**src/rtl/irrigation_pkg.sv**
```systemverilog
// Shared state and zone-mode encodings for the irrigation zone sequencer.
// Optional pause input is selected by IRRIGATION_PAUSE_EN in the top module.
package irrigation_pkg;

    typedef enum logic [2:0] {
        ST_IDLE     = 3'd0,
        ST_SCAN     = 3'd1,
        ST_SPRINKLE = 3'd2,
        ST_DRIP     = 3'd3,
        ST_FLUSH    = 3'd4,
        ST_FAULT    = 3'd5
    } state_t;

    typedef enum logic [1:0] {
        MODE_NONE     = 2'b00,
        MODE_SPRINKLE = 2'b01,
        MODE_DRIP     = 2'b10,
        MODE_BOTH     = 2'b11
    } mode_t;

endpackage

```
**src/rtl/phase_timer.sv**
```systemverilog
// Loadable tick-driven down-counter; expire fires on the tick that consumes the last count.
module phase_timer #(
    parameter int unsigned TIMER_W = 16
) (
    input  logic               clock,
    input  logic               reset_n,
    input  logic               load,
    input  logic [TIMER_W-1:0] load_value,
    input  logic               tick,
    input  logic               hold,
    output logic               expire
);

    logic [TIMER_W-1:0] count;

    always_ff @(posedge clock or negedge reset_n) begin
        if (!reset_n) begin
            count <= '0;
        end else if (load) begin
            count <= load_value;
        end else if (tick && !hold && count != '0) begin
            count <= count - TIMER_W'(1);
        end
    end

    assign expire = tick && !hold && (count == TIMER_W'(1));

endmodule

```
**src/rtl/irrigation_zone_sequencer.sv**
```systemverilog
// Sweeps ZONES zones in order, running sprinkler/drip programmes followed by a flush.
// Define IRRIGATION_PAUSE_EN to add the pause input (freezes timer, closes valves).
module irrigation_zone_sequencer
    import irrigation_pkg::*;
#(
    parameter int unsigned ZONES          = 4,
    parameter int unsigned TIMER_W        = 16,
    parameter int unsigned SPRINKLE_TICKS = 600,
    parameter int unsigned DRIP_TICKS     = 1200,
    parameter int unsigned FLUSH_TICKS    = 60
) (
    input  logic               clock,
    input  logic               reset_n,
    input  logic               tick,
    input  logic               enable,
    input  logic [2*ZONES-1:0] zone_mode,
    input  logic               tank_low,
`ifdef IRRIGATION_PAUSE_EN
    input  logic               pause,
`endif
    output logic [2:0]         state,
    output logic [ZONES-1:0]   zone_sel,
    output logic               valve_sprinkle,
    output logic               valve_drip,
    output logic               valve_flush,
    output logic               done
);

    localparam int unsigned      PTR_W     = (ZONES > 1) ? $clog2(ZONES) : 1;
    localparam logic [PTR_W-1:0] LAST_ZONE = PTR_W'(ZONES - 1);

    state_t             state_q, state_d;
    logic [PTR_W-1:0]   ptr_q, ptr_d;
    mode_t              mode_q, mode_d;
    logic               done_q, done_d;
    logic               load;
    logic [TIMER_W-1:0] load_value;
    logic               expire;
    logic               in_phase;
    logic               paused;
    logic               pause_w;
    mode_t              scan_mode;

`ifdef IRRIGATION_PAUSE_EN
    assign pause_w = pause;
`else
    assign pause_w = 1'b0;
`endif

    assign in_phase  = (state_q == ST_SPRINKLE) || (state_q == ST_DRIP) || (state_q == ST_FLUSH);
    assign paused    = in_phase && pause_w;
    assign scan_mode = mode_t'(zone_mode[{ptr_q, 1'b0} +: 2]);

    phase_timer #(.TIMER_W(TIMER_W)) u_timer (
        .clock      (clock),
        .reset_n    (reset_n),
        .load       (load),
        .load_value (load_value),
        .tick       (tick),
        .hold       (paused || (state_q == ST_FAULT)),
        .expire     (expire)
    );

    always_ff @(posedge clock or negedge reset_n) begin
        if (!reset_n) begin
            state_q <= ST_IDLE;
            ptr_q   <= '0;
            mode_q  <= MODE_NONE;
            done_q  <= 1'b0;
        end else begin
            state_q <= state_d;
            ptr_q   <= ptr_d;
            mode_q  <= mode_d;
            done_q  <= done_d;
        end
    end

    always_comb begin
        state_d    = state_q;
        ptr_d      = ptr_q;
        mode_d     = mode_q;
        done_d     = 1'b0;
        load       = 1'b0;
        load_value = '0;
        case (state_q)
            ST_IDLE: begin
                if (enable) begin
                    state_d = ST_SCAN;
                    ptr_d   = '0;
                end
            end
            ST_SCAN: begin
                if (!enable) begin
                    state_d = ST_IDLE;
                    ptr_d   = '0;
                end else begin
                    mode_d = scan_mode;
                    case (scan_mode)
                        MODE_NONE: begin
                            if (ptr_q == LAST_ZONE) begin
                                state_d = ST_IDLE;
                                ptr_d   = '0;
                                done_d  = 1'b1;
                            end else begin
                                ptr_d = ptr_q + PTR_W'(1);
                            end
                        end
                        MODE_DRIP: begin
                            state_d    = ST_DRIP;
                            load       = 1'b1;
                            load_value = TIMER_W'(DRIP_TICKS);
                        end
                        default: begin
                            state_d    = ST_SPRINKLE;
                            load       = 1'b1;
                            load_value = TIMER_W'(SPRINKLE_TICKS);
                        end
                    endcase
                end
            end
            ST_SPRINKLE: begin
                // Supply fault outranks pause; pause outranks enable and expiry.
                if (tank_low) begin
                    state_d = ST_FAULT;
                end else if (!paused && (!enable || expire)) begin
                    load = 1'b1;
                    if (enable && mode_q == MODE_BOTH) begin
                        state_d    = ST_DRIP;
                        load_value = TIMER_W'(DRIP_TICKS);
                    end else begin
                        state_d    = ST_FLUSH;
                        load_value = TIMER_W'(FLUSH_TICKS);
                    end
                end
            end
            ST_DRIP: begin
                if (tank_low) begin
                    state_d = ST_FAULT;
                end else if (!paused && (!enable || expire)) begin
                    state_d    = ST_FLUSH;
                    load       = 1'b1;
                    load_value = TIMER_W'(FLUSH_TICKS);
                end
            end
            ST_FLUSH: begin
                if (expire) begin
                    if (ptr_q == LAST_ZONE || !enable) begin
                        state_d = ST_IDLE;
                        ptr_d   = '0;
                        done_d  = (ptr_q == LAST_ZONE) && enable;
                    end else begin
                        state_d = ST_SCAN;
                        ptr_d   = ptr_q + PTR_W'(1);
                    end
                end
            end
            ST_FAULT: begin
                if (!tank_low && !enable) begin
                    state_d = ST_IDLE;
                    ptr_d   = '0;
                end
            end
            default: begin
                state_d = ST_IDLE;
                ptr_d   = '0;
            end
        endcase
    end

    assign state          = state_q;
    assign zone_sel       = in_phase ? (ZONES'(1) << ptr_q) : '0;
    assign valve_sprinkle = (state_q == ST_SPRINKLE) && !pause_w;
    assign valve_drip     = (state_q == ST_DRIP) && !pause_w;
    assign valve_flush    = (state_q == ST_FLUSH) && !pause_w;
    assign done           = done_q;

endmodule

```
**config.mk**
```make
export PLATFORM = ihp-sg13g2
export DESIGN_NAME = irrigation_zone_sequencer
export DESIGN_NICKNAME = d
export VERILOG_FILES = /design/src/rtl/irrigation_pkg.sv /design/src/rtl/phase_timer.sv /design/src/rtl/irrigation_zone_sequencer.sv
export SDC_FILE = /design/constraint.sdc
export NUM_CORES = 1
export LEC_CHECK = 0
export ABC_AREA = 1
export BUFFER_PORTS_ARGS = -buffer_cell sg13g2_buf_2
export CAP_MARGIN = 20
export CORE_UTILIZATION = 35
export CTS_BUF_LIST = sg13g2_buf_4 sg13g2_buf_8 sg13g2_buf_16
export DETAILED_ROUTE_END_ITERATION = 16
export MAX_ROUTING_LAYER = Metal4
export PLACE_DENSITY = 0.59
export RECOVER_POWER = 100
export SLEW_MARGIN = 10
export SYNTH_ARGS = -nofsm -noshare
export SYNTH_HDL_FRONTEND = slang
export SYNTH_HIERARCHICAL = 1
export SYNTH_SLANG_ARGS = --single-unit
```
**constraint.sdc**
```tcl
create_clock -name clock -period 4.2 [get_ports clock]
set_input_delay 0.84 -clock clock [delete_from_list [all_inputs] [get_ports clock]]
set_output_delay 0.84 -clock clock [all_outputs]
set_load 0.005 [all_outputs]
```
==> flow_metrics.env, run 1 <==
export IMPL_cts_sinks=24
export IMPL_worst_slew_pin_slew_ns=0.372
export IMPL_drv_fanout=0
export IMPL_fin_crit_ns=2.49
export IMPL_yosys_area_top_type="dfrbpq_1"
export IMPL_finalHoldViolCount=0
export IMPL_hold_buffers=0
export IMPL_crit_arrival_ns=2.57
export IMPL_grt_util_all_layers_pct=7.25
export IMPL_synth_comb_area_leader="simple AND/OR/NAND/NOR gates"
export IMPL_status="complete, no violations"
export IMPL_drt_wl_total_um=6340
export IMPL_synth_compound_area_share_pct=3.96
export IMPL_antenna_left=0
export IMPL_crit_top_cell="nand2_1"
export IMPL_synth_top_area_share_pct=36.7
export IMPL_path_cells="buf_2, nor2b_1, nand2_1, nor4_1, and4_1, nor2_1, nand3b_1, nand2_1, inv_1, buf_1, nand2_1, buf_1, nand3_1, nand2_1"
export IMPL_cts_repair_resized=0
export IMPL_leakagePower_uw=0.327
export IMPL_postSynthAreaPerCell_um2=12.5
export IMPL_taps=0
export IMPL_rsz0062_at_grt="no"
export IMPL_skew_ns=0.00560
export IMPL_grt_pass1_wl_um=10200
export IMPL_placedCellCount=294
export IMPL_setup_violations_final=0
export IMPL_rows=24
export IMPL_vias_per_cell=5.62
export IMPL_drive_above_1_share_pct=13.7
export IMPL_crit_fanout=8
export IMPL_min_path_type="register to register"
export IMPL_instances_no_fill=299
export IMPL_antenna_cells=0
export IMPL_fin_tns_setup_ns=0
export IMPL_yosys_top_cells_count="nand2_1, nand3_1, dfrbpq_1"
export IMPL_yosys_area_share_simple_pct=51.1
export IMPL_cp_start_kind="input port"
export IMPL_wl_metal3_um=2780
export IMPL_drv_cap=0
export IMPL_nets=314
export IMPL_syn2layout_area_growth_pct=9.22
export IMPL_synthMuxAreaShare_pct=0
export IMPL_synth_area_leaders="dfrbpq_1, nand2_1, nand3_1"
export IMPL_cts_setup_buffers=0
export IMPL_path_class="input port to register"
export IMPL_synth_top_flop_cell="dfrbpq_1"
export IMPL_critPathCaptureType="register"
export IMPL_pin_count=24
export IMPL_maxSlewHeadroom_pct=85.2
export IMPL_ir_drop_uv=3180
export IMPL_worstSetupEndpoint="u_timer/count[13]$_DFFE_PN0P_"
export IMPL_grt_max_degree=9
export IMPL_synth_seq_cells=24
export IMPL_drt_initial_drc_count=62
export IMPL_yosys_area_share_xor_xnor_pct=1.36
export IMPL_fillers=582
export IMPL_regToRegEndpoint="u_timer/count[13]$_DFFE_PN0P_"
export IMPL_synth_seq_area_share_pct=36.7
export IMPL_routed_wl_metal4_um=167
export IMPL_crit_required_ns=4.28
export IMPL_numCtsBuffers=5
export IMPL_clk_pin_slew_ns=0.05
export IMPL_r2r_setup_slack_ns=2.06
export IMPL_place_congestion=0.554
export IMPL_crit_reg2reg_launch="state[0]$_DFFE_PN0P_"
export IMPL_clockRootBuffer="buf_4"
export IMPL_post_route_period_util_pct=59.4
export IMPL_insertion_delay_ns=0.19
export IMPL_h_tree_depth=2
export IMPL_core_um2=8620
export IMPL_cp_startpoint="tick"
export IMPL_cts_tree="built"
export IMPL_cp_slowest_cell="and4_1"
export IMPL_rr_worst_depth=15
export IMPL_drt_pass1_iter_count=4
export IMPL_worst_path_largest_cell_delay_ns=0.21
export IMPL_grt_pass1_vias=1735
export IMPL_start_util_pct=37.2
export IMPL_die_width_um=131
export IMPL_wl_metal2_um=3390
export IMPL_io_buffer_count=23
export IMPL_drc=0
export IMPL_synth_most_common_cell="nand2_1"
export IMPL_yosys_warnings=4
export IMPL_die_area_um2=17100
export IMPL_report_final_slew_viol_count=0
export IMPL_netlist_cell_type_count=29
export IMPL_dp_hpwl_um=5030
export IMPL_grt_remaining_overflow=0
export IMPL_grt_antenna_before_repair=0
export IMPL_holdPathStages=2
export IMPL_fp_dieH_um=131
export IMPL_cts_buffer_depth=2
export IMPL_placed_area_um2=3470
export IMPL_wl_per_cell_um=21.2
export IMPL_cellPowerDensity_nw_per_um2=293
export IMPL_design_area_um2=3500
export IMPL_synth_cells=257
export IMPL_max_freq_mhz=401
export IMPL_via_count=1679
export IMPL_synth_area_um2=3210
## kinds of logic (layout without fill, tap and decap cells)
logic type,after synthesis,in the layout
and+or+nand+nor,192,192
DFF,24,24
buffers and inverters,24,59
AOI/OAI and AO/OA,13,13
xor gates and xnor gates,3,3
other,1,8
## per-stage QoR
stage	hold WS, ns	util, %	setup WS (ns)	power (µW)
floorplan	0.265	-	2.04	833
global placement	0.274	40.2	1.68	943
detailed placement	0.279	40.2	1.57	946
CTS	0.293	41.1	1.77	1040
global route	0.323	40.6	1.49	1110
finish	0.293	40.6	1.71	1030
## registers in the layout, summed over array words and instances (netlist names)
register       cells
ptr_q              2
mode_q             2
u_timer/count     16
done               1
state              3
## cells in the final DEF, fill, tap and decap left out, types with 2 or more instances in the layout
cell type and n:
nor4_1 2, a21oi_1 3, nor2_1 24, a21o_1 2, or2_1 2, nor2b_1 5, nor2_2 6, nand2_1 75
nor3_2 2, nand2b_1 8, nand2_2 6, xnor2_1 2, buf_2 15, inv_4 3, buf_1 21, nand3_1 48
nor3_1 9, inv_1 12, inv_2 3, buf_4 5, tielo 8, o21ai_1 7, dfrbpq_1 24
## per-layer routing
layer	global-route usage (%)	share of wire [%]
Metal2	13.7	53
Metal3	7.87	44
Metal4	0	2.6
Metal5	-	0
## layout make-up
| cell class | instances | area (µm²) | area share (%) |
|---|---|---|---|
| Timing Repair Buffer | 36 | 288 | 8.23 |
| Clock buffer | 5 | 72.6 | 2.07 |
| Multi-Input combinational cell | 208 | 1790 | 51.1 |
| Sequential cell | 24 | 1180 | 33.6 |
| Tie cell | 8 | 58.1 | 1.66 |
| Inverter | 18 | 120 | 3.42 |
## worst min-delay path by stage
stage	from	to	slack, ns
after floorplan	u_timer/count[14]$_DFFE_PN0P_	u_timer/count[14]$_DFFE_PN0P_	0.26
after global placement	u_timer/count[14]$_DFFE_PN0P_	u_timer/count[14]$_DFFE_PN0P_	0.27
after detailed placement	u_timer/count[14]$_DFFE_PN0P_	u_timer/count[14]$_DFFE_PN0P_	0.28
after CTS	u_timer/count[14]$_DFFE_PN0P_	u_timer/count[14]$_DFFE_PN0P_	0.29
after global routing	u_timer/count[14]$_DFFE_PN0P_	u_timer/count[14]$_DFFE_PN0P_	0.32
final	u_timer/count[14]$_DFFE_PN0P_	u_timer/count[14]$_DFFE_PN0P_	0.29
## power breakdown
part	total, µW	switching (µW)	internal [µW]
registers	504	60.1	444
clock network	94.0	49.7	44.0
logic	428	262	166
total	1030	372	654
## worst max-delay path: cells and delay by family
kind          cells  cell delay, ns
simple gates     10            1.20
buf+inv           4            0.53
Power figures use the tool's default switching activity.
==> run 2, diff against run 1 <==
- PLACE_DENSITY: 0.59 -> 0.61
- clock period: 4.2 -> 2.21 ns (I/O delays scaled with it)
==> flow_metrics.env, run 2 (synthesized netlist as in run 1, its figures left out) <==
export IMPL_cp_start_kind="register"
export IMPL_path_cells="inv_1, nor3_1, nor2b_1, nand2_1, nor4_1, and4_1, nor2_1, nand3b_1, nand2_1, inv_2, nand2_1, buf_1, nand3_1, nand2_1"
export IMPL_drc=0
export IMPL_place_congestion=0.546
export IMPL_status="complete, no violations"
export IMPL_routed_wl_metal4_um=48
export IMPL_rows=24
export IMPL_insertion_delay_ns=0.19
export IMPL_grt_max_degree=9
export IMPL_dp_hpwl_um=4790
export IMPL_vias_per_cell=5.66
export IMPL_critPathCaptureType="register"
export IMPL_core_um2=8620
export IMPL_register_area_um2=1180
export IMPL_pin_count=24
export IMPL_fin_hold_ws_ns=0.290
export IMPL_multiInputGateArea_um2=1790
export IMPL_antenna_left=0
export IMPL_hold_buffers=0
export IMPL_final_cell_mix="nand2_1, nand3_1, nor2_1, dfrbpq_1, buf_1"
export IMPL_path_class="register to register"
export IMPL_fin_crit_ns=1.91
export IMPL_leakagePower_uw=0.323
export IMPL_drt_wl_total_um=5910
export IMPL_drv_cap=0
export IMPL_fillers=600
export IMPL_skew_ns=0.00486
export IMPL_place_ws_ns=0.192
export IMPL_wl_metal3_um=2510
export IMPL_finalHoldViolCount=0
export IMPL_grt_util_all_layers_pct=6.84
export IMPL_rr_worst_depth=14
export IMPL_cts_setup_buffers=0
export IMPL_report_final_slew_viol_count=0
export IMPL_worst_slew_pin_slew_ns=0.327
export IMPL_placed_area_um2=3480
export IMPL_path_buf_inv=3
export IMPL_die_area_um2=17100
export IMPL_grt_remaining_overflow=0
export IMPL_holdPathStages=2
export IMPL_cellPowerDensity_nw_per_um2=551
export IMPL_maxSlewHeadroom_pct=87.0
export IMPL_crit_fanout=8
export IMPL_crit_required_ns=2.28
export IMPL_via_count=1698
export IMPL_largest_reg_flops=16
export IMPL_min_path_type="register to register"
export IMPL_taps=0
export IMPL_antenna_cells=0
export IMPL_grt_pass1_vias=1763
export IMPL_crit_top_cell="nand2_1"
export IMPL_clockRootBuffer="buf_4"
export IMPL_die_width_um=131
export IMPL_ir_drop_uv=5490
export IMPL_numCtsBuffers=5
export IMPL_max_freq_mhz=524
export IMPL_start_util_pct=37.2
export IMPL_syn2layout_area_growth_pct=9.50
export IMPL_drv_fanout=0
export IMPL_setup_violations_final=0
export IMPL_design_area_um2=3510
export IMPL_post_route_period_util_pct=86.4
export IMPL_cts_tree="built"
export IMPL_cts_repair_resized=0
export IMPL_path_depth=14
export IMPL_drt_initial_drc_count=86
export IMPL_report_power_total_uw=1930
export IMPL_grt_antenna_before_repair=0
export IMPL_fp_dieH_um=131
export IMPL_fin_tns_setup_ns=0
export IMPL_clk_pin_slew_ns=0.05
export IMPL_layout_commonest_cell="nand2_1"
export IMPL_regMostFlops="u_timer/count"
export IMPL_wl_metal2_um=3340
export IMPL_nets=315
export IMPL_drive_above_1_share_pct=14.3
export IMPL_drt_pass1_iter_count=4
export IMPL_crit_arrival_ns=1.98
export IMPL_cp_top_family="simple AND/OR/NAND/NOR gates"
export IMPL_fin_ws_ns=0.300
export IMPL_rsz0062_at_grt="no"
export IMPL_cts_sinks=24
export IMPL_cp_slowest_cell="dfrbpq_1"
export IMPL_h_tree_depth=2
export IMPL_wl_per_cell_um=19.7
export IMPL_io_buffer_count=23
export IMPL_cts_buffer_depth=2
export IMPL_worst_path_largest_cell_delay_ns=0.24
export IMPL_grt_pass1_wl_um=9790
run 2: worst min-delay path: stages (launching register included):
cell and delay (ns):
dfrbpq_1 0.19, nand2_2 0.04, nand2_1 0.03
run 2: cell type report:
type	instances	share of cell area (%)
timing repair buffer	37	8.47
sequential	24	33.5
inverter	18	3.31
multi-input combinational	208	51.0
clock buffer	5	2.07
tie	8	1.65
run 2: layer usage:
| layer | global-route usage [%] | up-vias | part of all wire [%] |
|---|---|---|---|
| Metal3 | 7.46 | 18 | 43 |
| Metal2 | 12.8 | 742 | 57 |
| Metal1 | - | 938 | - |
| Metal4 | 0 | 0 | 0.81 |
| Metal5 | - | - | 0 |
run 2: final timing paths:
| check | startpoint | endpoint | slack (ns) |
|---|---|---|---|
| setup / recovery | state[0]$_DFFE_PN0P_ | u_timer/count[7]$_DFFE_PN0P_ | 0.30 |
| hold / removal | u_timer/count[14]$_DFFE_PN0P_ | u_timer/count[14]$_DFFE_PN0P_ | 0.29 |
| setup reg to reg | state[0]$_DFFE_PN0P_ | u_timer/count[7]$_DFFE_PN0P_ | 0.30 |
| hold reg to reg | u_timer/count[14]$_DFFE_PN0P_ | u_timer/count[14]$_DFFE_PN0P_ | 0.29 |
| max in group asynchronous | reset_n | mode_q[0]$_DFFE_PN0P_ | 1.20 |
| min in group asynchronous | reset_n | u_timer/count[11]$_DFFE_PN0P_ | 0.48 |
run 2: where the power goes:
group	internal (µW)	total (µW)	switching (µW)
combinational	318	807	489
clock	83.4	173	89.7
sequential	844	955	111
total	1250	1930	689
run 2: through the flow:
step / util, % / instances
finish: 40.7 / 300
global route: 40.7 / 300
CTS: 41.2 / 300
detailed placement: 40.3 / 295
global placement: 40.3 / 295
floorplan: - / 264
==> run 3, diff against run 2 <==
- PLACE_DENSITY: 0.61 -> 0.59
- clock period: 2.21 -> 1.9 ns (I/O delays scaled with it)
==> flow_metrics.env, run 3 (synthesized netlist as in run 1, its figures left out) <==
export IMPL_status="complete, no violations"
export IMPL_critPathCaptureType="register"
export IMPL_insertion_delay_ns=0.19
export IMPL_crit_required_ns=1.99
export IMPL_fillers=577
export IMPL_clockRootBuffer="buf_4"
export IMPL_syn2layout_area_growth_pct=10.9
export IMPL_layout_commonest_cell="nand2_1"
export IMPL_leakagePower_uw=0.324
export IMPL_skew_ns=0.00400
export IMPL_wl_metal2_um=3210
export IMPL_post_route_period_util_pct=88.6
export IMPL_place_congestion=0.553
export IMPL_fin_crit_ns=1.68
export IMPL_pin_count=24
export IMPL_wl_metal3_um=2710
export IMPL_min_path_type="register to register"
export IMPL_cts_setup_buffers=0
export IMPL_die_width_um=131
export IMPL_dp_hpwl_um=4890
export IMPL_fp_dieH_um=131
export IMPL_rsz0062_at_grt="no"
export IMPL_taps=0
export IMPL_h_tree_depth=2
export IMPL_rows=24
export IMPL_routed_wl_metal4_um=118
export IMPL_drt_initial_drc_count=56
export IMPL_antenna_cells=0
export IMPL_worst_slew_pin_slew_ns=0.371
export IMPL_hold_buffers=0
export IMPL_path_class="register to register"
export IMPL_grt_pass1_wl_um=10100
export IMPL_report_final_slew_viol_count=0
export IMPL_grt_remaining_overflow=0
export IMPL_drv_cap=0
export IMPL_grt_antenna_before_repair=0
export IMPL_grt_max_degree=9
export IMPL_drv_fanout=0
export IMPL_nets=319
export IMPL_crit_fanout=8
export IMPL_cellPowerDensity_nw_per_um2=641
export IMPL_cts_repair_resized=0
export IMPL_drc=0
export IMPL_die_area_um2=17100
export IMPL_cp_start_kind="register"
export IMPL_top_layer_used="Metal4"
export IMPL_drt_wl_total_um=6040
export IMPL_io_buffer_count=23
export IMPL_wl_per_cell_um=19.9
export IMPL_drt_pass1_iter_count=4
export IMPL_regMostFlops="u_timer/count"
export IMPL_ir_drop_uv=5630
export IMPL_max_freq_mhz=594
export IMPL_core_um2=8620
export IMPL_cts_tree="built"
export IMPL_clk_pin_slew_ns=0.05
export IMPL_maxSlewHeadroom_pct=85.2
export IMPL_setup_violations_final=0
export IMPL_grt_pass1_vias=1818
export IMPL_grt_util_all_layers_pct=7.06
export IMPL_start_util_pct=37.2
export IMPL_via_count=1691
export IMPL_finalHoldViolCount=0
export IMPL_fin_hold_ws_ns=0.289
export IMPL_numCtsBuffers=5
export IMPL_antenna_left=0
export IMPL_cts_buffer_depth=2
export IMPL_instances_no_fill=304
export IMPL_largest_reg_flops=16
export IMPL_final_core_util_pct=41.3
export IMPL_drive_above_1_share_pct=15.1
export IMPL_crit_arrival_ns=1.77
export IMPL_fin_tns_setup_ns=0
export IMPL_final_cell_mix="nand2_1, nand3_1, nor2_1, dfrbpq_1, buf_1"
export IMPL_cts_sinks=24
export IMPL_placedCellCount=298
export IMPL_vias_per_cell=5.56
-- run 3: area by class of cell --
type	count	area [µm²]	share of cell area, %
Multi-Input combinational cell	208	1800	50.5
Sequential cell	24	1180	33.0
Timing Repair Buffer	41	334	9.38
Inverter	18	122	3.42
Clock buffer	5	72.6	2.04
Tie cell	8	58.1	1.63
-- run 3: where the power goes --
group,internal [µW],switching [µW],total [µW]
logic,386,579,965
clock network,97.3,113,211
registers,981,122,1100
total,1460,815,2280
-- run 3: routing by layer --
metal   global-route usage [%]  vias to the layer above
Metal5                       -                        -
Metal4                       0                        0
Metal3                    8.44                       13
Metal2                    12.3                      735
Metal1                       -                      943
-- run 3: worst paths after layout --
| kind | start | endpoint | slack, ns | depth (start not counted) |
|---|---|---|---|---|
| max | state[1]$_DFFE_PN0P_ | u_timer/count[3]$_DFFE_PN0P_ | 0.22 | 13 |
| min | u_timer/count[14]$_DFFE_PN0P_ | u_timer/count[14]$_DFFE_PN0P_ | 0.29 | 2 |
| max reg2reg | state[1]$_DFFE_PN0P_ | u_timer/count[3]$_DFFE_PN0P_ | 0.22 | 13 |
| min reg2reg | u_timer/count[14]$_DFFE_PN0P_ | u_timer/count[14]$_DFFE_PN0P_ | 0.29 | 2 |
| max in group asynchronous | reset_n | u_timer/count[0]$_DFFE_PN0P_ | 1.17 | 2 |
| min in group asynchronous | reset_n | u_timer/count[12]$_DFFE_PN0P_ | 0.43 | 1 |
-- run 3: metrics by stage --
stage | power (µW) | worst slack (ns) | area [µm²]
after floorplan | 1840 | 0.205 | 3260
after global placement | 2100 | 0.138 | 3510
after detailed placement | 2100 | 0.0547 | 3510
after CTS | 2310 | 0.166 | 3580
after global routing | 2470 | 0.0167 | 3560
final | 2280 | 0.217 | 3560
-- run 3: worst max-delay path, cell delays in order, from the launching register on --
cell and delay (ns):
dfrbpq_1 0.24, nor3_1 0.09, nor2b_1 0.09, nand2_1 0.06
nor4_1 0.11, and4_1 0.18, nor2_1 0.06, nand3b_1 0.16
nand2_1 0.09, buf_2 0.13, buf_1 0.17, nand2b_1 0.09
nand3_1 0.05, nand2_1 0.04
